This run uses the ASAP7 PDK with modified .lib files. The gates' delay, capacitance and power values were changed, so the results differ from those of the original ASAP7. The other PDK files (.lef, .gds, wire RC) are unchanged.

--- src/rtl/multicycle_control_unit_pkg.sv ---
// Shared encodings for the multicycle MIPS controller: FSM states, ALU/mux select codes,
// default opcodes and the packed control-word struct driven by the state decoder.
package multicycle_control_unit_pkg;

  typedef enum logic [3:0] {
    ST_FETCH     = 4'd0,
    ST_DECODE    = 4'd1,
    ST_MEM_ADDR  = 4'd2,
    ST_MEM_RD    = 4'd3,
    ST_MEM_WB    = 4'd4,
    ST_MEM_WR    = 4'd5,
    ST_R_EXEC    = 4'd6,
    ST_R_WB      = 4'd7,
    ST_BRANCH    = 4'd8,
    ST_JUMP      = 4'd9,
    ST_ADDI_EXEC = 4'd10,
    ST_ADDI_WB   = 4'd11,
    ST_TRAP      = 4'd12
  } stateT;

  localparam logic [1:0] ALUOP_ADD   = 2'b00;
  localparam logic [1:0] ALUOP_SUB   = 2'b01;
  localparam logic [1:0] ALUOP_FUNCT = 2'b10;

  localparam logic [1:0] SRCB_B      = 2'b00;
  localparam logic [1:0] SRCB_FOUR   = 2'b01;
  localparam logic [1:0] SRCB_IMM    = 2'b10;
  localparam logic [1:0] SRCB_IMM_SH = 2'b11;

  localparam logic [1:0] PCSRC_ALU    = 2'b00;
  localparam logic [1:0] PCSRC_ALUOUT = 2'b01;
  localparam logic [1:0] PCSRC_JUMP   = 2'b10;

  localparam int DEF_OP_RTYPE = 0;
  localparam int DEF_OP_LW    = 35;
  localparam int DEF_OP_SW    = 43;
  localparam int DEF_OP_BEQ   = 4;
  localparam int DEF_OP_J     = 2;
  localparam int DEF_OP_ADDI  = 8;

  typedef struct packed {
    logic       pcWrite;
    logic       pcWriteCond;
    logic       iorD;
    logic       memRead;
    logic       memWrite;
    logic       irWrite;
    logic       memtoReg;
    logic       regDst;
    logic       regWrite;
    logic       aluSrcA;
    logic [1:0] aluSrcB;
    logic [1:0] aluOp;
    logic [1:0] pcSource;
    logic       instrDone;
    logic       illegal;
  } ctrlT;

endpackage

--- src/rtl/multicycle_ctrl_decode.sv ---
// Combinational state -> control-word decoder, zero latency; memReady only gates the
// FETCH IR/PC loads and the MEM_WR completion pulse, wait states are held by the FSM.
module multicycle_ctrl_decode
  import multicycle_control_unit_pkg::*;
(
  input  logic [3:0] state,
  input  logic       memReady,
  output ctrlT       ctrl
);

  always_comb begin
    ctrl = '0;
    case (state)
      ST_FETCH: begin
        ctrl.memRead  = 1'b1;
        ctrl.aluSrcB  = SRCB_FOUR;
        ctrl.aluOp    = ALUOP_ADD;
        ctrl.pcSource = PCSRC_ALU;
        // IR and PC only load once the instruction word is actually back
        ctrl.irWrite  = memReady;
        ctrl.pcWrite  = memReady;
      end
      ST_DECODE: begin
        ctrl.aluSrcB = SRCB_IMM_SH;
        ctrl.aluOp   = ALUOP_ADD;
      end
      ST_MEM_ADDR, ST_ADDI_EXEC: begin
        ctrl.aluSrcA = 1'b1;
        ctrl.aluSrcB = SRCB_IMM;
        ctrl.aluOp   = ALUOP_ADD;
      end
      ST_MEM_RD: begin
        ctrl.memRead = 1'b1;
        ctrl.iorD    = 1'b1;
      end
      ST_MEM_WB: begin
        ctrl.regWrite  = 1'b1;
        ctrl.memtoReg  = 1'b1;
        ctrl.instrDone = 1'b1;
      end
      ST_MEM_WR: begin
        ctrl.memWrite  = 1'b1;
        ctrl.iorD      = 1'b1;
        ctrl.instrDone = memReady;
      end
      ST_R_EXEC: begin
        ctrl.aluSrcA = 1'b1;
        ctrl.aluSrcB = SRCB_B;
        ctrl.aluOp   = ALUOP_FUNCT;
      end
      ST_R_WB: begin
        ctrl.regWrite  = 1'b1;
        ctrl.regDst    = 1'b1;
        ctrl.instrDone = 1'b1;
      end
      ST_BRANCH: begin
        ctrl.aluSrcA     = 1'b1;
        ctrl.aluSrcB     = SRCB_B;
        ctrl.aluOp       = ALUOP_SUB;
        ctrl.pcWriteCond = 1'b1;
        ctrl.pcSource    = PCSRC_ALUOUT;
        ctrl.instrDone   = 1'b1;
      end
      ST_JUMP: begin
        ctrl.pcWrite   = 1'b1;
        ctrl.pcSource  = PCSRC_JUMP;
        ctrl.instrDone = 1'b1;
      end
      ST_ADDI_WB: begin
        ctrl.regWrite  = 1'b1;
        ctrl.instrDone = 1'b1;
      end
      ST_TRAP: ctrl.illegal = 1'b1;
      default: ctrl = '0;
    endcase
  end

endmodule

--- src/rtl/multicycle_control_unit.sv ---
// Moore FSM controller for the multicycle MIPS datapath; 3-5 states per instruction plus one
// cycle per memory wait state (mem_ready low stalls FETCH/MEM_RD/MEM_WR with requests held).
module multicycle_control_unit
  import multicycle_control_unit_pkg::*;
#(
  parameter int OPCODE_W      = 6,
  parameter int OP_RTYPE      = DEF_OP_RTYPE,
  parameter int OP_LW         = DEF_OP_LW,
  parameter int OP_SW         = DEF_OP_SW,
  parameter int OP_BEQ        = DEF_OP_BEQ,
  parameter int OP_J          = DEF_OP_J,
  parameter int OP_ADDI       = DEF_OP_ADDI,
  parameter int ENABLE_JUMP   = 1,
  parameter int ENABLE_ADDI   = 1,
  parameter int USE_MEM_READY = 1
) (
  input  logic                clk,
  input  logic                rst,
  input  logic [OPCODE_W-1:0] opcode,
  input  logic                mem_ready,
  output logic                PCWrite,
  output logic                PCWriteCond,
  output logic                IorD,
  output logic                MemRead,
  output logic                MemWrite,
  output logic                IRWrite,
  output logic                MemtoReg,
  output logic                RegDst,
  output logic                RegWrite,
  output logic                ALUSrcA,
  output logic [1:0]          ALUSrcB,
  output logic [1:0]          ALUOp,
  output logic [1:0]          PCSource,
  output logic                instr_done,
  output logic                illegal,
  output logic [3:0]          state
);

  localparam logic [OPCODE_W-1:0] OpRtype = OPCODE_W'(OP_RTYPE);
  localparam logic [OPCODE_W-1:0] OpLw    = OPCODE_W'(OP_LW);
  localparam logic [OPCODE_W-1:0] OpSw    = OPCODE_W'(OP_SW);
  localparam logic [OPCODE_W-1:0] OpBeq   = OPCODE_W'(OP_BEQ);
  localparam logic [OPCODE_W-1:0] OpJ     = OPCODE_W'(OP_J);
  localparam logic [OPCODE_W-1:0] OpAddi  = OPCODE_W'(OP_ADDI);

  logic [3:0]          stateQ;
  logic [OPCODE_W-1:0] opLatched;
  logic                memReady;
  ctrlT                ctrl;
  ctrlT                ctrlOut;

  assign memReady = (USE_MEM_READY != 0) ? mem_ready : 1'b1;

  always_ff @(posedge clk) begin
    if (rst) begin
      stateQ    <= ST_FETCH;
      opLatched <= '0;
    end else begin
      case (stateQ)
        ST_FETCH:  if (memReady) stateQ <= ST_DECODE;
        ST_DECODE: begin
          opLatched <= opcode;
          if (opcode == OpRtype)                        stateQ <= ST_R_EXEC;
          else if (opcode == OpLw || opcode == OpSw)    stateQ <= ST_MEM_ADDR;
          else if (opcode == OpBeq)                     stateQ <= ST_BRANCH;
          else if (ENABLE_JUMP != 0 && opcode == OpJ)   stateQ <= ST_JUMP;
          else if (ENABLE_ADDI != 0 && opcode == OpAddi) stateQ <= ST_ADDI_EXEC;
          else                                          stateQ <= ST_TRAP;
        end
        // Steered by the opcode captured in DECODE; the IR input may have moved on
        ST_MEM_ADDR: begin
          if (opLatched == OpLw)      stateQ <= ST_MEM_RD;
          else if (opLatched == OpSw) stateQ <= ST_MEM_WR;
          else                        stateQ <= ST_TRAP;
        end
        ST_MEM_RD:    if (memReady) stateQ <= ST_MEM_WB;
        ST_MEM_WB:    stateQ <= ST_FETCH;
        ST_MEM_WR:    if (memReady) stateQ <= ST_FETCH;
        ST_R_EXEC:    stateQ <= ST_R_WB;
        ST_R_WB:      stateQ <= ST_FETCH;
        ST_BRANCH:    stateQ <= ST_FETCH;
        ST_JUMP:      stateQ <= ST_FETCH;
        ST_ADDI_EXEC: stateQ <= ST_ADDI_WB;
        ST_ADDI_WB:   stateQ <= ST_FETCH;
        ST_TRAP:      stateQ <= ST_TRAP;
        default:      stateQ <= ST_TRAP;
      endcase
    end
  end

  multicycle_ctrl_decode uDecode (
    .state    (stateQ),
    .memReady (memReady),
    .ctrl     (ctrl)
  );

  // Reset kills every request in the same cycle, even mid-access
  assign ctrlOut = rst ? '0 : ctrl;
  assign state   = rst ? 4'd0 : stateQ;

  assign PCWrite     = ctrlOut.pcWrite;
  assign PCWriteCond = ctrlOut.pcWriteCond;
  assign IorD        = ctrlOut.iorD;
  assign MemRead     = ctrlOut.memRead;
  assign MemWrite    = ctrlOut.memWrite;
  assign IRWrite     = ctrlOut.irWrite;
  assign MemtoReg    = ctrlOut.memtoReg;
  assign RegDst      = ctrlOut.regDst;
  assign RegWrite    = ctrlOut.regWrite;
  assign ALUSrcA     = ctrlOut.aluSrcA;
  assign ALUSrcB     = ctrlOut.aluSrcB;
  assign ALUOp       = ctrlOut.aluOp;
  assign PCSource    = ctrlOut.pcSource;
  assign instr_done  = ctrlOut.instrDone;
  assign illegal     = ctrlOut.illegal;

endmodule

--- config.mk ---
export PLATFORM = asap7
export DESIGN_NAME = multicycle_control_unit
export DESIGN_NICKNAME = d
export VERILOG_FILES = /design/src/rtl/multicycle_control_unit_pkg.sv /design/src/rtl/multicycle_ctrl_decode.sv /design/src/rtl/multicycle_control_unit.sv
export SDC_FILE = /design/constraint.sdc
export NUM_CORES = 1
export LEC_CHECK = 0
export ABC_AREA = 1
export BUFFER_PORTS_ARGS = -buffer_cell BUFx3_ASAP7_75t_R
export CORE_ASPECT_RATIO = 1.5
export CORE_UTILIZATION = 53
export CORNER = TC
export DETAILED_ROUTE_END_ITERATION = 10
export PLACE_DENSITY = 0.91
export SYNTH_ARGS = -nofsm -noshare
export SYNTH_HDL_FRONTEND = slang
export SYNTH_SLANG_ARGS = --single-unit
export TC_NLDM_LIB_FILES = /design/modified/asap7sc7p5t_AO_RVT_TT_nldm_211120.lib /design/modified/asap7sc7p5t_INVBUF_RVT_TT_nldm_220122.lib /design/modified/asap7sc7p5t_OA_RVT_TT_nldm_211120.lib /design/modified/asap7sc7p5t_SIMPLE_RVT_TT_nldm_211120.lib /design/modified/asap7sc7p5t_SEQ_RVT_TT_nldm_220123.lib
--- constraint.sdc ---
# times in ps, capacitances in fF
create_clock -name clk -period 230 [get_ports clk]
set_input_delay 11.5 -clock clk [delete_from_list [all_inputs] [get_ports clk]]
set_output_delay 11.5 -clock clk [all_outputs]
set_load 1 [all_outputs]
--- asap7_excerpts/config.mk ---
# From asap7/config.mk (excerpt)
# The design's config.mk overrides what is set with ?=.
export DONT_USE_CELLS          = *x1p*_ASAP7* *xp*_ASAP7*
export DONT_USE_CELLS          += SDF* ICG*
export IO_PLACER_H             ?= M4
export IO_PLACER_V             ?= M5
export PLACE_DENSITY ?= 0.60
export MIN_ROUTING_LAYER       ?= M2
export MIN_CLK_ROUTING_LAYER   ?= M4
export MAX_ROUTING_LAYER       ?= M7
--- asap7_excerpts/tech.lef ---
# From asap7/lef/asap7_tech_1x_201209.lef (excerpt)
LAYER M2
  TYPE ROUTING ;
  DIRECTION HORIZONTAL ;
  WIDTH 0.018 ;
  PITCH 0.045 0.036 ;
END M2
LAYER M3
  TYPE ROUTING ;
  DIRECTION VERTICAL ;
  PITCH 0.036 ;
  WIDTH 0.018 ;
END M3
LAYER M4
  TYPE ROUTING ;
  DIRECTION HORIZONTAL ;
  PITCH 0.048 ;
  WIDTH 0.024 ;
END M4
LAYER M5
  TYPE ROUTING ;
  DIRECTION VERTICAL ;
  PITCH 0.048 ;
  WIDTH 0.024 ;
END M5
LAYER M6
  TYPE ROUTING ;
  DIRECTION HORIZONTAL ;
  PITCH 0.064 ;
  WIDTH 0.032 ;
END M6
LAYER M7
  TYPE ROUTING ;
  DIRECTION VERTICAL ;
  PITCH 0.064 ;
  WIDTH 0.032 ;
  TYPE ROUTING ;
  DIRECTION VERTICAL ;
END M7
# From asap7/lef/asap7sc7p5t_28_R_1x_220121a.lef (excerpt)
SITE asap7sc7p5t
  CLASS CORE ;
  SIZE 0.054 BY 0.270 ;
END asap7sc7p5t
--- asap7_excerpts/setRC.tcl ---
# From asap7/setRC.tcl (excerpt)
# kohm/um and fF/um, for estimates until the routed wires are extracted.
set_layer_rc -layer M2 -resistance 4.62311E-02 -capacitance 1.84542E-01
set_layer_rc -layer M3 -resistance 3.63251E-02 -capacitance 1.53955E-01
set_layer_rc -layer M4 -resistance 2.03083E-02 -capacitance 1.89434E-01
set_layer_rc -layer M5 -resistance 1.93005E-02 -capacitance 1.71593E-01
set_layer_rc -layer M6 -resistance 1.18619E-02 -capacitance 1.76146E-01
set_layer_rc -layer M7 -resistance 1.25311E-02 -capacitance 1.47030E-01
set_wire_rc -signal -resistance 3.23151E-02 -capacitance 1.73323E-01
set_wire_rc -clock -resistance 5.13971E-02 -capacitance 1.44549E-01
--- asap7_excerpts/modified/cells.lib ---
/* Modified .lib (not the original ASAP7 values) */
/* An excerpt, not the whole library; the values are the modified ones that the flow read. Cells:
   for some kinds of gate, the type with the most instances after synthesis (run 1). Some cells of
   the worst setup path after layout (run 1) are included. Delay tables are given for some arcs of
   that path, cut to the rows and columns near its slews and loads. Further tables are examples,
   with their first few index points only. All files have the units and conditions of the first.
   Other cells, attributes and tables are omitted. */
/* /design/modified/asap7sc7p5t_AO_RVT_TT_nldm_211120.lib (modified) */
library (asap7sc7p5t_AO_RVT_TT_nldm_211120) {
  delay_model : table_lookup;
  capacitive_load_unit (1,ff);
  leakage_power_unit : "1pW";
  time_unit : "1ps";
  voltage_unit : "1V";
  nom_voltage : 0.7;
  lu_table_template (delay_template_7x7_x1) {
    variable_1 : input_net_transition;
    variable_2 : total_output_net_capacitance;
  }
  cell (AOI21x1_ASAP7_75t_R) {
    area : 0.11664;
    leakage_power () {
      value : 82.5234;
    }
    pin (Y) {
      direction : output;
      function : "(!A1 * !B) + (!A2 * !B)";
      timing () {
        related_pin : "A2";
        timing_sense : negative_unate;
        timing_type : combinational;
        cell_rise (delay_template_7x7_x1) {
          index_1 ("5, 10");
          index_2 ("0.72, 1.44, 2.88");
          values ( \
            "8.20272, 10.466, 14.9473", \
            "9.29976, 11.591, 16.0774" \
          );
        }
      }
    }
    pin (A1) {
      direction : input;
      capacitance : 1.03464;
      rise_capacitance : 1.02191;
      fall_capacitance : 1.03464;
    }
    pin (A2) {
      direction : input;
      capacitance : 0.895859;
      rise_capacitance : 0.895859;
      fall_capacitance : 0.895092;
    }
    pin (B) {
      direction : input;
      capacitance : 1.05496;
      rise_capacitance : 1.05496;
      fall_capacitance : 1.05313;
    }
  }
}
/* /design/modified/asap7sc7p5t_INVBUF_RVT_TT_nldm_220122.lib (modified) */
library (asap7sc7p5t_INVBUF_RVT_TT_nldm_211120) {
  lu_table_template (delay_template_7x7_x1) {
    variable_1 : input_net_transition;
    variable_2 : total_output_net_capacitance;
  }
  cell (BUFx12f_ASAP7_75t_R) {
    area : 0.26244;
    leakage_power () {
      value : 564.796;
    }
    pin (Y) {
      direction : output;
      function : "A";
    }
    pin (A) {
      direction : input;
      capacitance : 2.06173;
      rise_capacitance : 2.06173;
      fall_capacitance : 2.06044;
    }
  }
  cell (BUFx3_ASAP7_75t_R) {
    area : 0.08748;
    pin (Y) {
      direction : output;
      function : "A";
      timing () {
        related_pin : "A";
        timing_sense : positive_unate;
        timing_type : combinational;
        cell_fall (delay_template_7x7_x1) {
          index_1 ("10, 20");
          index_2 ("1.44, 2.88");
          values ( \
            "21.0828, 23.6514", \
            "25.3259, 27.8719" \
          );
        }
      }
    }
    pin (A) {
      direction : input;
      capacitance : 0.554039;
      rise_capacitance : 0.554039;
      fall_capacitance : 0.554018;
    }
  }
  cell (INVx1_ASAP7_75t_R) {
    area : 0.04374;
    leakage_power () {
      value : 48.0893;
    }
    pin (Y) {
      direction : output;
      function : "!A";
    }
    pin (A) {
      direction : input;
      capacitance : 0.464946;
      rise_capacitance : 0.464946;
      fall_capacitance : 0.464735;
    }
  }
  cell (INVx8_ASAP7_75t_R) {
    area : 0.1458;
    pin (Y) {
      direction : output;
      function : "!A";
      timing () {
        related_pin : "A";
        timing_sense : negative_unate;
        timing_type : combinational;
        cell_rise (delay_template_7x7_x1) {
          index_1 ("10, 20, 40");
          index_2 ("5.76, 11.52");
          values ( \
            "9.51994, 12.7971", \
            "12.5257, 16.763", \
            "16.7889, 22.4833" \
          );
        }
      }
    }
    pin (A) {
      direction : input;
      capacitance : 3.45793;
      rise_capacitance : 3.45793;
      fall_capacitance : 3.4559;
    }
  }
}
/* /design/modified/asap7sc7p5t_OA_RVT_TT_nldm_211120.lib (modified) */
library (asap7sc7p5t_OA_RVT_TT_nldm_211120) {
  lu_table_template (delay_template_7x7_x1) {
    variable_1 : input_net_transition;
    variable_2 : total_output_net_capacitance;
  }
  cell (OA21x2_ASAP7_75t_R) {
    area : 0.10206;
    leakage_power () {
      value : 158.262;
    }
    pin (Y) {
      direction : output;
      function : "(A1 * B) + (A2 * B)";
      timing () {
        related_pin : "A1";
        timing_sense : positive_unate;
        timing_type : combinational;
        cell_rise (delay_template_7x7_x1) {
          index_1 ("5, 10");
          index_2 ("1.44, 2.88, 5.76");
          values ( \
            "17.6693, 20.7587, 26.1207", \
            "18.9433, 22.0306, 27.386" \
          );
        }
      }
    }
    pin (A1) {
      direction : input;
      capacitance : 0.493669;
      rise_capacitance : 0.486959;
      fall_capacitance : 0.493669;
    }
    pin (A2) {
      direction : input;
      capacitance : 0.520553;
      rise_capacitance : 0.519692;
      fall_capacitance : 0.520553;
    }
    pin (B) {
      direction : input;
      capacitance : 0.509662;
      rise_capacitance : 0.509662;
      fall_capacitance : 0.502949;
    }
  }
}
/* /design/modified/asap7sc7p5t_SIMPLE_RVT_TT_nldm_211120.lib (modified) */
library (asap7sc7p5t_SIMPLE_RVT_TT_nldm_211120) {
  lu_table_template (delay_template_7x7_x1) {
    variable_1 : input_net_transition;
    variable_2 : total_output_net_capacitance;
  }
  power_lut_template (power_template_7x7_x1) {
    variable_1 : input_transition_time;
    variable_2 : total_output_net_capacitance;
  }
  cell (AND2x2_ASAP7_75t_R) {
    area : 0.08748;
    pin (Y) {
      direction : output;
      function : "(A * B)";
      timing () {
        related_pin : "B";
        timing_sense : positive_unate;
        timing_type : combinational;
        cell_fall (delay_template_7x7_x1) {
          index_1 ("10, 20, 40");
          index_2 ("1.44, 2.88");
          values ( \
            "14.9025, 17.1428", \
            "17.5482, 19.774", \
            "22.1995, 24.5025" \
          );
        }
      }
    }
    pin (A) {
      direction : input;
      capacitance : 0.468826;
      rise_capacitance : 0.468826;
      fall_capacitance : 0.456;
    }
    pin (B) {
      direction : input;
      capacitance : 0.510532;
      rise_capacitance : 0.510244;
      fall_capacitance : 0.510532;
    }
  }
  cell (AND3x1_ASAP7_75t_R) {
    area : 0.08748;
    leakage_power () {
      value : 65.494;
    }
    pin (Y) {
      direction : output;
      function : "(A * B * C)";
      internal_power () {
        related_pin : "C";
        rise_power (power_template_7x7_x1) {
          index_1 ("5, 10");
          index_2 ("0.72, 1.44");
          values ( \
            "0.0701894, 0.0732511", \
            "0.0678812, 0.0708027" \
          );
        }
      }
    }
    pin (A) {
      direction : input;
      capacitance : 0.572062;
      rise_capacitance : 0.571429;
      fall_capacitance : 0.572062;
    }
    pin (B) {
      direction : input;
      capacitance : 0.536425;
      rise_capacitance : 0.536425;
      fall_capacitance : 0.524868;
    }
    pin (C) {
      direction : input;
      capacitance : 0.535721;
      rise_capacitance : 0.535721;
      fall_capacitance : 0.523099;
    }
  }
  cell (NAND2x1_ASAP7_75t_R) {
    area : 0.08748;
    leakage_power () {
      value : 97.622;
    }
    pin (Y) {
      direction : output;
      function : "(!A) + (!B)";
      timing () {
        related_pin : "A";
        timing_sense : negative_unate;
        timing_type : combinational;
        cell_rise (delay_template_7x7_x1) {
          index_1 ("5, 10");
          index_2 ("0.72, 1.44, 2.88");
          values ( \
            "12.7638, 16.4098, 23.521", \
            "14.8738, 18.6394, 25.7269" \
          );
        }
      }
    }
    pin (A) {
      direction : input;
      capacitance : 0.802048;
      rise_capacitance : 0.802048;
      fall_capacitance : 0.772717;
    }
    pin (B) {
      direction : input;
      capacitance : 0.802168;
      rise_capacitance : 0.800963;
      fall_capacitance : 0.802168;
    }
  }
  cell (NOR2x1_ASAP7_75t_R) {
    area : 0.08748;
    leakage_power () {
      value : 68.9328;
    }
    pin (Y) {
      direction : output;
      function : "(!A * !B)";
      internal_power () {
        related_pin : "B";
        rise_power (power_template_7x7_x1) {
          index_1 ("5, 10, 20");
          index_2 ("0.72, 1.44");
          values ( \
            "0.237204, 0.241853", \
            "0.229684, 0.236837", \
            "0.22452, 0.228332" \
          );
        }
      }
    }
    pin (A) {
      direction : input;
      capacitance : 0.971319;
      rise_capacitance : 0.934831;
      fall_capacitance : 0.971319;
    }
    pin (B) {
      direction : input;
      capacitance : 0.986665;
      rise_capacitance : 0.986665;
      fall_capacitance : 0.984269;
    }
  }
  cell (NOR2x2_ASAP7_75t_R) {
    area : 0.1458;
    pin (Y) {
      direction : output;
      function : "(!A * !B)";
      timing () {
        related_pin : "B";
        timing_sense : negative_unate;
        timing_type : combinational;
        cell_fall (delay_template_7x7_x1) {
          index_1 ("5, 10, 20, 40");
          index_2 ("2.88, 5.76");
          values ( \
            "7.21202, 10.6752", \
            "8.37331, 11.8803", \
            "10.7604, 14.412", \
            "14.2139, 18.9668" \
          );
        }
      }
    }
    pin (A) {
      direction : input;
      capacitance : 1.87287;
      rise_capacitance : 1.80676;
      fall_capacitance : 1.87287;
    }
    pin (B) {
      direction : input;
      capacitance : 1.98931;
      rise_capacitance : 1.98931;
      fall_capacitance : 1.98221;
    }
  }
  cell (XOR2x2_ASAP7_75t_R) {
    area : 0.16038;
    leakage_power () {
      value : 148.363;
    }
    pin (Y) {
      direction : output;
      function : "(A * !B) + (!A * B)";
      timing () {
        related_pin : "A";
        timing_sense : positive_unate;
        timing_type : combinational;
        when : "!B";
        cell_rise (delay_template_7x7_x1) {
          index_1 ("5, 10");
          index_2 ("1.44, 2.88");
          values ( \
            "23.0693, 26.9818", \
            "24.2774, 28.1872" \
          );
        }
      }
    }
    pin (A) {
      direction : input;
      capacitance : 0.828753;
      rise_capacitance : 0.755232;
      fall_capacitance : 0.828753;
    }
    pin (B) {
      direction : input;
      capacitance : 0.874828;
      rise_capacitance : 0.874828;
      fall_capacitance : 0.867903;
    }
  }
}
/* /design/modified/asap7sc7p5t_SEQ_RVT_TT_nldm_220123.lib (modified) */
library (asap7sc7p5t_SEQ_RVT_TT_nldm_220123) {
  lu_table_template (delay_template_7x7) {
    variable_1 : input_net_transition;
    variable_2 : total_output_net_capacitance;
  }
  power_lut_template (passive_power_template_7x1) {
    variable_1 : input_transition_time;
  }
  cell (DFFHQNx1_ASAP7_75t_R) {
    area : 0.2916;
    leakage_power () {
      value : 137.842;
    }
    pin (QN) {
      direction : output;
      function : "IQN";
    }
    pin (CLK) {
      direction : input;
      capacitance : 0.332315;
      rise_capacitance : 0.332127;
      fall_capacitance : 0.332315;
      internal_power () {
        when : "(!D * !QN)";
        fall_power (passive_power_template_7x1) {
          index_1 ("5, 10");
          values ( \
            "0.390209, 0.387875" \
          );
        }
      }
    }
    pin (D) {
      direction : input;
      capacitance : 0.391175;
      rise_capacitance : 0.391175;
      fall_capacitance : 0.388994;
    }
    ff (IQN,IQNN) {
      clocked_on : "CLK";
      next_state : "!D";
    }
  }
  cell (DFFHQNx2_ASAP7_75t_R) {
    area : 0.30618;
    pin (QN) {
      direction : output;
      function : "IQN";
      timing () {
        related_pin : "CLK";
        timing_sense : non_unate;
        timing_type : rising_edge;
        cell_fall (delay_template_7x7) {
          index_1 ("10, 20, 40");
          index_2 ("5.76, 11.52");
          values ( \
            "56.3449, 66.7788", \
            "58.8582, 69.2927", \
            "63.1618, 73.5985" \
          );
        }
      }
    }
    pin (CLK) {
      direction : input;
      capacitance : 0.332401;
      rise_capacitance : 0.332401;
      fall_capacitance : 0.332161;
    }
    pin (D) {
      direction : input;
      capacitance : 0.39132;
      rise_capacitance : 0.39132;
      fall_capacitance : 0.389112;
    }
    ff (IQN,IQNN) {
      clocked_on : "CLK";
      next_state : "!D";
    }
  }
}
# results with the modified .lib
== Word level (Yosys, flattened, before mapping) ==
Cells that the tools add are included.
Storage, ports and cells
  register bits: 10
  word-level logic and storage cells: 61
Cells by class
  eq/ne operators: 22
  muxes and demuxes: 27
  reduce and logical (&&, ||, !) cells: 10
Operators by type and width (number)
  two-way mux 4 bit: 8
  case mux 4 bit (8 select lines): 1
  == test 6 bit, second input constant: 4
  == test 4 bit, second input constant: 5
  case mux 4 bit (5 select lines): 1
  two-way mux 18 bit: 1
  == test 4 x 3 -> 1 bit, second input constant: 4
  two-way mux 1 bit: 10
  two-way mux 3 bit: 3
  == test 4 x 2 -> 1 bit, second input constant: 2
  == test 6 x 2 -> 1 bit, second input constant: 1
  == test 6 x 3 -> 1 bit, second input constant: 1
  == test 6 x 4 -> 1 bit, second input constant: 1
  zero test 6 bit: 1
  != test 2 bit, second input constant: 3
  OR reduction 2 bit: 3
  OR reduction 5 bit: 1
  == test 4 x 1 -> 1 bit, second input constant: 1
  zero test 4 bit: 1
  case mux 1 bit (2 select lines): 2
  case mux 2 bit (2 select lines): 1
  OR reduction 4 bit: 1
  AND reduction 3 bit: 1
  OR reduction 3 bit: 1
  logical OR 1 bit: 1

== Longest topological paths before layout ==
Gate-level depths: netlist (run 1).
  depth after elaboration: 7
  gate-level depth with buffers: 9

== Cells and area by module ==
Synthesis (run 1) repeated with hierarchy kept, for this count alone.
Second synthesis, totals
  cell total of the unflattened synthesis: 154
  area, all modules: 16.825 sq um
Modules (own cells, without submodules)
  multicycle_control_unit: times used 1, cells an instance 120, area each 13.559 sq um, seq. area each 2.916 sq um
  multicycle_ctrl_decode: times used 1, cells an instance 34, area each 3.266 sq um, seq. area each 0.000 sq um

== Least setup slack after synthesis (run 1) ==
No wires, ideal clock.
  path kind: reg-to-reg
  start point: register stateQ[1]
  end point: register stateQ[2]
  arrival time: 153.5 ps
  data required time: 214.8 ps
  setup slack: 61.3 ps
  stages on the path, launching flop included: 10
  clock period less this slack: 168.7 ps
  cell sequence: DFFHQNx1 > BUFx12f > INVx8 > NOR2x2 > AND2x4 > INVx8 > AO21x1 > NOR2x1 > INVx2 > AOI21x1
On the way
  longest elaborated chain between the ends: 3
  elaborated cells between the ends (all ways): 18
  those cells by class: eq/ne: 14; mux: 1; reduce/logical: 3
Ends and longest elaborated chain
  start, declared: RTL line multicycle_control_unit.sv:46  | logic [3:0] stateQ;
  start signal, assigned: RTL line multicycle_control_unit.sv:56  | stateQ <= ST_FETCH;
  start signal, assigned: RTL line multicycle_control_unit.sv:60  | ST_FETCH: if (memReady) stateQ <= ST_DECODE;
  start signal, assigned: RTL line multicycle_control_unit.sv:63  | if (opcode == OpRtype) stateQ <= ST_R_EXEC;
  == test 4 x 3 -> 1 bit (tied with other cells): RTL line multicycle_control_unit.sv:59  | case (stateQ)
  OR reduction 5 bit (no line) / != test 2 bit (equally long branches)
  case mux 4 bit (8 select lines) / AND reduction 3 bit (equally long branches)
Parallel ways exist; a longest one is shown, timed or not.
A chain may end at the register's enable or synchronous reset.

== Final worst setup path (run 1) ==
  start point: register stateQ[1]
  end point: output instr_done
On the way
  longest elaborated chain between the ends: 4
  elaborated cells between the ends (all ways): 9
  those cells by class: eq/ne: 6; mux: 2; reduce/logical: 1
Ends and longest elaborated chain
  == test 4 x 3 -> 1 bit / == test 4 bit (equally long branches): RTL line multicycle_ctrl_decode.sv:13  | case (state)
  OR reduction 5 bit (no line)
  case mux 1 bit (2 select lines) (*): RTL line multicycle_ctrl_decode.sv:13
  two-way mux 18 bit (*): RTL line multicycle_control_unit.sv:98  | assign ctrlOut = rst ? '0 : ctrl;
  end, declared: RTL line multicycle_control_unit.sv:34  | output logic instr_done,
Mark *: on every way between the ends. The rest lies on a longest branch, timed or not.

== The excerpt's cells in the synthesized netlist (run 1) ==
Cells by type
  NOR2x1: number 20, area 1.750 sq um
  AND3x1: number 17, area 1.487 sq um
  INVx1: number 13, area 0.569 sq um
  OA21x2: number 11, area 1.123 sq um
  DFFHQNx1: number 10, area 2.916 sq um
  AOI21x1: number 9, area 1.050 sq um
  AND2x2: number 5, area 0.437 sq um
  BUFx12f: number 2, area 0.525 sq um
  INVx8: number 2, area 0.292 sq um
  NOR2x2: number 2, area 0.292 sq um
  BUFx3: number 2, area 0.175 sq um
  NAND2x1: number 2, area 0.175 sq um
  XOR2x2: number 1, area 0.160 sq um
  other types (11): number 35, area 3.776 sq um
  all cells: number 131, area 14.726 sq um

== Cell delays on the worst setup path of the routed design (run 1) ==
Loads are pin plus wire capacitance. Wire resistance can move a delay away from a plain table lookup.
Start of the path
  path kind: reg-to-output
  clock arrival at the launching flip-flop: 43.7 ps
Arc by arc
  DFFHQNx2: arc CLK->QN, edge in and out rise->fall, input wire delay 0.0 ps, input slew 19.7 ps, load capacitance 7.16 fF, cell delay 61.1 ps
  BUFx6f: arc A->Y, edge in and out fall->fall, input wire delay 0.3 ps, input slew 35.4 ps, load capacitance 3.67 fF, cell delay 30.3 ps
  INVx8: arc A->Y, edge in and out fall->rise, input wire delay 0.4 ps, input slew 11.5 ps, load capacitance 4.87 fF, cell delay 9.3 ps
  NOR2x2: arc B->Y, edge in and out rise->fall, input wire delay 0.6 ps, input slew 10.1 ps, load capacitance 3.16 fF, cell delay 8.6 ps
  AND2x2: arc B->Y, edge in and out fall->fall, input wire delay 0.1 ps, input slew 12.7 ps, load capacitance 2.07 fF, cell delay 16.5 ps
  AOI21x1: arc A2->Y, edge in and out fall->rise, input wire delay 0.1 ps, input slew 9.1 ps, load capacitance 1.46 fF, cell delay 11.4 ps
  AOI21x1: arc A1->Y, edge in and out rise->fall, input wire delay 0.2 ps, input slew 16.3 ps, load capacitance 0.61 fF, cell delay 8.7 ps
  BUFx3: arc A->Y, edge in and out fall->fall, input wire delay 0.0 ps, input slew 12.5 ps, load capacitance 1.19 fF, cell delay 21.7 ps
At the end point
  arrival time: 213.3 ps
  data required time: 218.5 ps
  setup slack: 5.2 ps

# results with the modified .lib
==> results of run 1 <==
[report_power, final]
group	leakage, nW	switching (mW)	internal, mW
clock network	0.306	0.0151	0.0263
logic	12.7	0.172	0.154
registers	1.41	0.0227	0.0631
total	14.5	0.210	0.243
[worst min path at each step]
stage / startpoint / to / slack [ps]
finish: opcode[1] / opLatched[1] / 6
global route: opcode[1] / opLatched[1] / 6
CTS: opcode[0] / opLatched[0] / 5
detailed placement: opcode[5] / opLatched[5] / 39
global placement: opcode[5] / opLatched[5] / 39
floorplan: opcode[5] / opLatched[5] / 16
[critical path: stages (launching register included)]
cell                  delay, ps
DFFHQNx2_ASAP7_75t_R         61
BUFx6f_ASAP7_75t_R           30
INVx8_ASAP7_75t_R             9
NOR2x2_ASAP7_75t_R            9
AND2x2_ASAP7_75t_R           17
AOI21x1_ASAP7_75t_R          11
AOI21x1_ASAP7_75t_R           9
BUFx3_ASAP7_75t_R            22
[layer usage]
layer	wire length [um]	vias up	track usage [%]
M7	0	-	0
M6	0	0	0
M5	12	0	2.53
M4	22	13	1.93
M3	170	62	16.8
M2	100	625	13.0
M1	-	502	-
[cell type report]
class	instances	area share, %
inverters	22	6.69
flip-flops and latches	10	15.2
multi-input cells	91	48.7
clock buffers	4	2.03
well taps	46	6.92
repair buffers	44	20.5
[cell families after synthesis]
group | share of synthesized area, %
compound gates | 26.6
xor+xnor | 1.09
buf+inv | 16.0
flops | 19.8
simple gates | 36.4
[layout by cell type (no fill, tap or decap)]
cell type             netlist  final
BUFx2_ASAP7_75t_R           2      7
DFFHQNx2_ASAP7_75t_R        0      2
NOR3x1_ASAP7_75t_R          4      4
AO21x1_ASAP7_75t_R          7      7
AND2x4_ASAP7_75t_R          3      3
OAI21x1_ASAP7_75t_R         7      7
BUFx8_ASAP7_75t_R           0      1
INVx8_ASAP7_75t_R           2      2
BUFx3_ASAP7_75t_R           2     37
INVx3_ASAP7_75t_R           1      2
NOR2x2_ASAP7_75t_R          2      2
OA211x2_ASAP7_75t_R         1      1
INVx2_ASAP7_75t_R           6      5
AOI221x1_ASAP7_75t_R        1      1
DFFHQNx1_ASAP7_75t_R       10      8
OA21x2_ASAP7_75t_R         11     11
AOI21x1_ASAP7_75t_R         9      9
BUFx6f_ASAP7_75t_R          0      3
NAND2x1_ASAP7_75t_R         2      2
NAND2x2_ASAP7_75t_R         1      1
NOR2x1_ASAP7_75t_R         20     20
XOR2x2_ASAP7_75t_R          1      1
AND2x2_ASAP7_75t_R          5      5
AND3x1_ASAP7_75t_R         17     17
INVx1_ASAP7_75t_R          13     13
[per-stage QoR]
stage,hold WS (ps),area (um2),setup TNS (ps)
floorplan,16.5,14.7,0
global placement,38.5,17.7,0
detailed placement,39.1,17.7,0
CTS,5.43,18.6,0
global route,5.57,19.4,-1.78
finish,6.48,19.4,0
[flip-flops by register name, indices dropped and copies added, names as in the netlist]
signal,cells
stateQ,4
opLatched,6
[timing repair]
| action | in CTS | in global routing |
|---|---|---|
| setup buffers | 1 | 8 |
| resized for setup | 2 | 1 |
| hold endpoints to repair | 4 | 0 |
| pin swaps | 0 | 1 |
| endpoints found under the setup margin | 2 | 2 |
| hold buffers | 4 | 0 |
==> results.toml, run 1 <==
[timing]
worst_slack_ps = 5.17
report.final.hold_viol_count = 0
worst_case_headroom_to_the_max_slew_limit_pct = 75.9
layout_worst_path_cycle_share_pct = 97.8
drv_slew = 0
finalCriticalPeriod_ps = 225
finalSetupViolations = 0
grt_setup_unrepaired = "true"
max_slew.worst_pin.slew_ps = 77.1
finalClockSkew_ps = 2.25
fmax_mhz = 4450

[cts]
cts_tree = "built"
cts.sinks = 10
clk-insertion-delay-late_ps = 44
cts.reportedPaths.clkPinSlew_ps = 20
h-tree-depth = 1
root_buffer = "BUFx2_ASAP7_75t_R"
ctsLongestPathBuffers = 2
cts-buffers-inserted = 3

[pwr]
max-vdd-ir-drop_v = 0.0112
p_per_area_nw_per_um2 = 23400
p_leak_nw = 14.5
overall_power_consumption_mw = 0.453

[logic_synthesis]
library_cell_occupying_the_most_area_in_the_post_synthesis_netlist = "DFFHQNx1_ASAP7_75t_R"
synth.yosys.warnings = 1
syn_area_um2 = 14.7
synth.top_cell.area_share_pct = 19.8
yosys_most_used_dff = "DFFHQNx1_ASAP7_75t_R"
synth_cells = 131
synth_nets = 140
synth-seq-cells = 10
ys_async_sr_fraction_pct = 0
synth.area.top_cells = "DFFHQNx1_ASAP7_75t_R (20%), NOR2x1_ASAP7_75t_R (12%), AND3x1_ASAP7_75t_R (10%)"
netlist-cell-type-count = 24
synth_common_cells = "NOR2x1_ASAP7_75t_R (20), AND3x1_ASAP7_75t_R (17), INVx1_ASAP7_75t_R (13), OA21x2_ASAP7_75t_R (11), DFFHQNx1_ASAP7_75t_R (10)"
yosys.cell_count.top_type = "NOR2x1_ASAP7_75t_R"
syn_area_per_cell_um2 = 0.112
seq_total_area_yosys_pct = 19.8

[status]
run_status = "completed"

[grt]
grt_first_pass_wirelength_um = 498
number_of_global_route_vias_before_repair = 1159
global_route.usage.total_pct = 7.17
grt_start_max_net_pins = 19
overflow = 0

[place]
dp_hpwl_um = 239
routabilityCongestion = 0.486
placed_cells = 200
post-place-ws_ps = 34.4
port_buffers = 30

[setup_path]
worstSetupPathType = "reg -> out"
critPathRequiredTime_ps = 219
r2r_cells = 10
worstSetupEndpoint = "instr_done"
critPathMaxFanout = 7
arrival_ps = 213
worstSetupEndpointType = "primary output"
worstSetupStartpoint = "stateQ[1]"
critical_path.startpoint_type = "register"
rrSetupSlack_ps = 17
rr_startpoint = "stateQ[0]"
timing.rr.end = "stateQ[2]"

[final_layout]
flip_flop_and_latch_area_um2 = 2.95
multiInputGateArea_um2 = 9.45
final.fill_count = 150
post_route_cells_drive_above_1_share_pct = 48.5
antennaDiodeCount = 0
fin_cells = 217
area_growth_from_synthesis_to_layout_pct = 31.7
nets = 181
post-route-util_pct = 73.2

[drt]
wl_cell_um = 1.40
dr.first_iter.drc_count = 31
ant_nets = 0
drc_errors = 0
detail_route.wirelength_um = 304
avgViaCountPerCell = 5.54
drt_first_pass_iters = 2
routed-via-count = 1202

[hold_path]
min_delay_path_depth = 4
min_path_type = "in -> reg"

[floorplanning]
start_util_pct = 55.6
placeableCoreArea_um2 = 26.5
fp.dieArea_um2 = 53.3
fp.dieH_um = 8.46
fp-row-count = 23
num_io_pins = 31
dieWidth_um = 6.30

[flow_run]
cap_violations = 0
No activity file was read; power rests on OpenSTA's default activity.
==> run 2, diff against run 1 <==
CORE_UTILIZATION = 36   (was 53)
PLACE_DENSITY = 0.69   (was 0.91)
# results with the modified .lib
==> results.toml, run 2 (same netlist as run 1, synthesis figures left out) <==
[pwr]
p_per_area_nw_per_um2 = 22400
overall_power_consumption_mw = 0.432
p_leak_nw = 14.0
max-vdd-ir-drop_v = 0.00734

[setup_path]
critPathMaxFanout = 9
r2r_cells = 9
worstSetupEndpointType = "primary output"
critPathRequiredTime_ps = 219
wp_buf_inv = 3
cpPeakStageDelay_ps = 60
cp.depth = 6
critical_path.startpoint_type = "register"
arrival_ps = 212
cp_cell_sequence = "BUFx6f, INVx8, NOR2x2, AND2x4, OA21x2, BUFx3"
worstSetupPathType = "reg -> out"
cell_class_contributing_the_biggest_share_of_worst_path_delay = "flip-flops"
slowest_stage = "DFFHQNx2_ASAP7_75t_R"

[final_layout]
largest_register_ff_count = 6
layout_top_registers = "opLatched x6, stateQ x4"
flip_flop_and_latch_area_um2 = 2.96
antennaDiodeCount = 0
final.fill_count = 228
area_growth_from_synthesis_to_layout_pct = 31.2
multiInputGateArea_um2 = 9.45
top_register = "opLatched"
post_route_cells_drive_above_1_share_pct = 48.2
post-route-util_pct = 49.3
most-common-layout-cells = "BUFx3_ASAP7_75t_R (36), NOR2x1_ASAP7_75t_R (20), AND3x1_ASAP7_75t_R (17), INVx1_ASAP7_75t_R (13), OA21x2_ASAP7_75t_R (11)"
nets = 178
fin_cells = 224
stdcell_area_um2 = 19.3
mostFrequentLayoutCell = "BUFx3_ASAP7_75t_R"

[drt]
detail_route.wirelength_um = 288
drt_first_pass_iters = 2
routed-via-count = 1132
avgViaCountPerCell = 5.05
dr.first_iter.drc_count = 6
ant_nets = 0
wl_cell_um = 1.29
drc_errors = 0

[cts]
ctsLongestPathBuffers = 2
cts.reportedPaths.clkPinSlew_ps = 20
h-tree-depth = 1
clk-insertion-delay-late_ps = 44
cts.sinks = 10
root_buffer = "BUFx2_ASAP7_75t_R"
cts_tree = "built"
cts-buffers-inserted = 3

[floorplanning]
num_io_pins = 31
fp.dieArea_um2 = 71.0
fp.dieH_um = 9.83
placeableCoreArea_um2 = 39.2
fp-row-count = 28
start_util_pct = 37.6
dieWidth_um = 7.22

[flow_run]
cap_violations = 0

[timing]
fin_tns_setup_ps = 0
finalSetupViolations = 0
fmax_mhz = 4470
report.final.hold_viol_count = 0
holdWs_ps = 4.64
worst_case_headroom_to_the_max_slew_limit_pct = 76.1
layout_worst_path_cycle_share_pct = 97.3
worst_slack_ps = 6.27
finalCriticalPeriod_ps = 224
max_slew.worst_pin.slew_ps = 76.5
drv_slew = 0
finalClockSkew_ps = 2.16

[hold_path]
min_path_type = "in -> reg"
min_delay_path_depth = 4

[place]
dp_hpwl_um = 241
post-place-ws_ps = 33.5
routabilityCongestion = 0.486
port_buffers = 30
placed_cells = 210
placement.cell_area_um2 = 18.0

[grt]
number_of_global_route_vias_before_repair = 1117
grt_first_pass_wirelength_um = 479
grt_start_max_net_pins = 19
overflow = 0
global_route.usage.total_pct = 5.09

[status]
run_status = "completed"
-- run 2: cell count changes in the layout (fill, tap and decap cells not counted), sizes merged --
| cell | previous run | this run |
|---|---|---|
| BUF | 48 | 45 |
-- run 2: routing by layer --
metal	routed length (um)	part of all wire, %	global-route usage, %	up-vias
M1	-	-	-	496
M2	101	35	9.76	592
M3	156	54	11.2	37
M4	25	8.7	1.92	7
M5	5	1.7	1.56	0
M6	0	0	0	0
M7	0	0	0	-
-- run 2: worst reg2reg max path: cells and delay by family, from the launching register on --
kind,cells,stage delay (ps)
AND/OR/NAND/NOR,3,39
buffers and inverters,4,56
flip-flops,1,57
AO/OA/AOI/OAI,2,28
-- run 2: what timing repair did --
item / in CTS / in global routing
endpoints found under the setup margin: 2 / 2
pin swaps: 0 / 1
hold buffers: 4 / 0
setup buffers: 2 / 4
endpoints found under the hold margin: 4 / 0
resized for setup: 2 / 2
-- run 2: layout make-up --
class	instances	area share, %
multi-input cells	91	48.9
clock buffers	4	2.04
well taps	56	8.45
flip-flops and latches	10	15.3
inverters	22	6.72
repair buffers	41	18.6
-- run 2: final timing paths --
path | start | slack, ps | to
min reg2reg | opLatched[1] | 41 | opLatched[1]
min | opcode[1] | 5 | opLatched[1]
max reg2reg | stateQ[1] | 41 | stateQ[2]
max | stateQ[1] | 6 | ALUSrcB[1]
-- run 2: power breakdown --
part / total [mW] / leakage (nW) / switching (mW) / internal, mW
registers: 0.0875 / 1.44 / 0.0239 / 0.0636
clock network: 0.0416 / 0.306 / 0.0153 / 0.0263
logic: 0.303 / 12.2 / 0.163 / 0.140
total: 0.432 / 14.0 / 0.202 / 0.230
==> run 3, diff against run 2 <==
==> constraint.sdc (replaced) <==
# times in ps, capacitances in fF
create_clock -name clk -period 230 [get_ports clk]
set_input_delay 46 -clock clk [delete_from_list [all_inputs] [get_ports clk]]
set_output_delay 46 -clock clk [all_outputs]
set_load 1 [all_outputs]
# results with the modified .lib
==> results.toml, run 3 (same netlist as run 1, synthesis figures left out) <==
[setup_path]
rrSetupSlack_ps = 32
critPathRequiredTime_ps = 184
r2r_cells = 8
wp_buf_inv = 2
worstSetupPathType = "reg -> out"
arrival_ps = 205
critical_path.startpoint_type = "register"
critPathMaxFanout = 7
critPathMostFrequentCell = "OA21x2_ASAP7_75t_R"
rr_startpoint = "stateQ[0]"
cell_class_contributing_the_biggest_share_of_worst_path_delay = "flip-flops"
worstSetupEndpointType = "primary output"
cp_cell_sequence = "AND2x4, NAND2x2, OA21x2, INVx2, OA21x2, BUFx6f"
cpPeakStageDelay_ps = 59
timing.rr.end = "stateQ[1]"
slowest_stage = "DFFHQNx2_ASAP7_75t_R"

[timing]
worst_slack_ps = -21.0
worst_case_headroom_to_the_max_slew_limit_pct = 83.6
fin_tns_setup_ps = -185
holdWs_ps = 25.1
finalSetupViolations = 13
grt_setup_unrepaired = "true"
max_slew.worst_pin.slew_ps = 52.5
report.final.hold_viol_count = 0
layout_worst_path_cycle_share_pct = 109
drv_slew = 0
finalCriticalPeriod_ps = 251
finalClockSkew_ps = 2.33
fmax_mhz = 3980

[hold_path]
min_delay_worst_endpoint = "opLatched[5]"
min_from = "opcode[5]"
min_path_type = "in -> reg"
min_delay_path_depth = 3

[cts]
h-tree-depth = 1
cts.sinks = 10
postCtsHoldBufs = 0
cts-buffers-inserted = 3
cts.reportedPaths.clkPinSlew_ps = 20
clk-insertion-delay-late_ps = 44
cts_tree = "built"
root_buffer = "BUFx2_ASAP7_75t_R"
ctsLongestPathBuffers = 2

[floorplanning]
num_io_pins = 31
fp-row-count = 28
fp.dieH_um = 9.83
placeableCoreArea_um2 = 39.2
start_util_pct = 37.6
dieWidth_um = 7.22
fp.dieArea_um2 = 71.0

[drt]
ant_nets = 0
drc_errors = 0
drt_first_pass_iters = 2
wl_cell_um = 1.32
wl_m4_um = 30
routed-via-count = 1203
m3_wirelength_um = 171
wl_m2_um = 97
avgViaCountPerCell = 5.16
detail_route.wirelength_um = 307
dr.first_iter.drc_count = 8

[final_layout]
area_growth_from_synthesis_to_layout_pct = 40.0
layout_top_registers = "opLatched x6, stateQ x4"
antennaDiodeCount = 0
largest_register_ff_count = 6
multiInputGateArea_um2 = 9.56
top_register = "opLatched"
post-route-util_pct = 52.6
flip_flop_and_latch_area_um2 = 2.96
most-common-layout-cells = "BUFx3_ASAP7_75t_R (44), NOR2x1_ASAP7_75t_R (19), AND3x1_ASAP7_75t_R (17), INVx1_ASAP7_75t_R (12), OA21x2_ASAP7_75t_R (11)"
mostFrequentLayoutCell = "BUFx3_ASAP7_75t_R"
final.fill_count = 240
nets = 187
post_route_cells_drive_above_1_share_pct = 52.0

[pwr]
overall_power_consumption_mw = 0.493
p_leak_nw = 15.7
p_per_area_nw_per_um2 = 23900
max-vdd-ir-drop_v = 0.00844

[place]
routabilityCongestion = 0.492
dp_hpwl_um = 262
port_buffers = 30
post-place-ws_ps = 11.0

[status]
run_status = "finished, violations left"
violations = "setup timing"

[grt]
grt_start_max_net_pins = 15
global_route.usage.total_pct = 5.54
grt_first_pass_wirelength_um = 510
overflow = 0
number_of_global_route_vias_before_repair = 1209

[flow_run]
cap_violations = 0
==> run 3: changes by cell type in the layout (fill, tap and decap cells not counted), sizes merged <==
cell,before,now
BUF,45,54
==> run 3: area by class of cell <==
type | count | area share (%)
tap | 56 | 7.92
multi-input combinational | 91 | 46.4
sequential | 10 | 14.4
timing repair buffer | 50 | 22.9
clock buffer | 4 | 1.91
inverter | 22 | 6.51
==> run 3: metrics by stage <==
step	instances	cell area (um2)
global route	233	20.6
finish	233	20.6
CTS	232	20.4
detailed placement	214	18.3
global placement	214	18.3
floorplan	131	14.7
==> run 3: repair_timing <==
item	in CTS	in global routing
setup endpoints to repair	13	17
pin swaps	3	5
gates resized for setup	12	4
setup buffers	14	1
==> run 3: how the worst max path moves through the flow <==
stage	from	cells after the start	slack, ps	endpoint
5_1_grt	stateQ[2]	6	-28	ALUSrcA
2_1_floorplan	rst	5	5	ALUOp[0]
3_5_place_dp	stateQ[1]	6	11	ALUSrcA
4_1_cts	stateQ[2]	6	-20	ALUSrcA
3_3_place_gp	stateQ[1]	6	14	ALUSrcA
6_report	stateQ[2]	6	-21	ALUSrcA
==> run 3: per-layer routing <==
layer,global-route usage (%),vias to the layer above,share of wire (%)
M1,-,514,-
M2,9.23,631,32
M3,13.1,50,56
M4,2.34,8,9.8
M5,1.79,0,2.6
M6,0,0,0
M7,0,-,0
==> run 3: where the power goes <==
group	switching, mW	leakage (nW)	internal [mW]	total, mW
clock	0.0146	0.306	0.0263	0.0409
combinational	0.177	14.0	0.185	0.362
sequential	0.0267	1.44	0.0637	0.0904
==> run 3: worst register-to-register path, stage delays in order (launching register included) <==
cell and delay [ps]:
DFFHQNx2_ASAP7_75t_R 55, BUFx3_ASAP7_75t_R 28, NOR2x1_ASAP7_75t_R 14, OA21x2_ASAP7_75t_R 22, BUFx3_ASAP7_75t_R 18, OAI21x1_ASAP7_75t_R 17, INVx2_ASAP7_75t_R 14, NOR2x1_ASAP7_75t_R 11
AOI21x1_ASAP7_75t_R 9
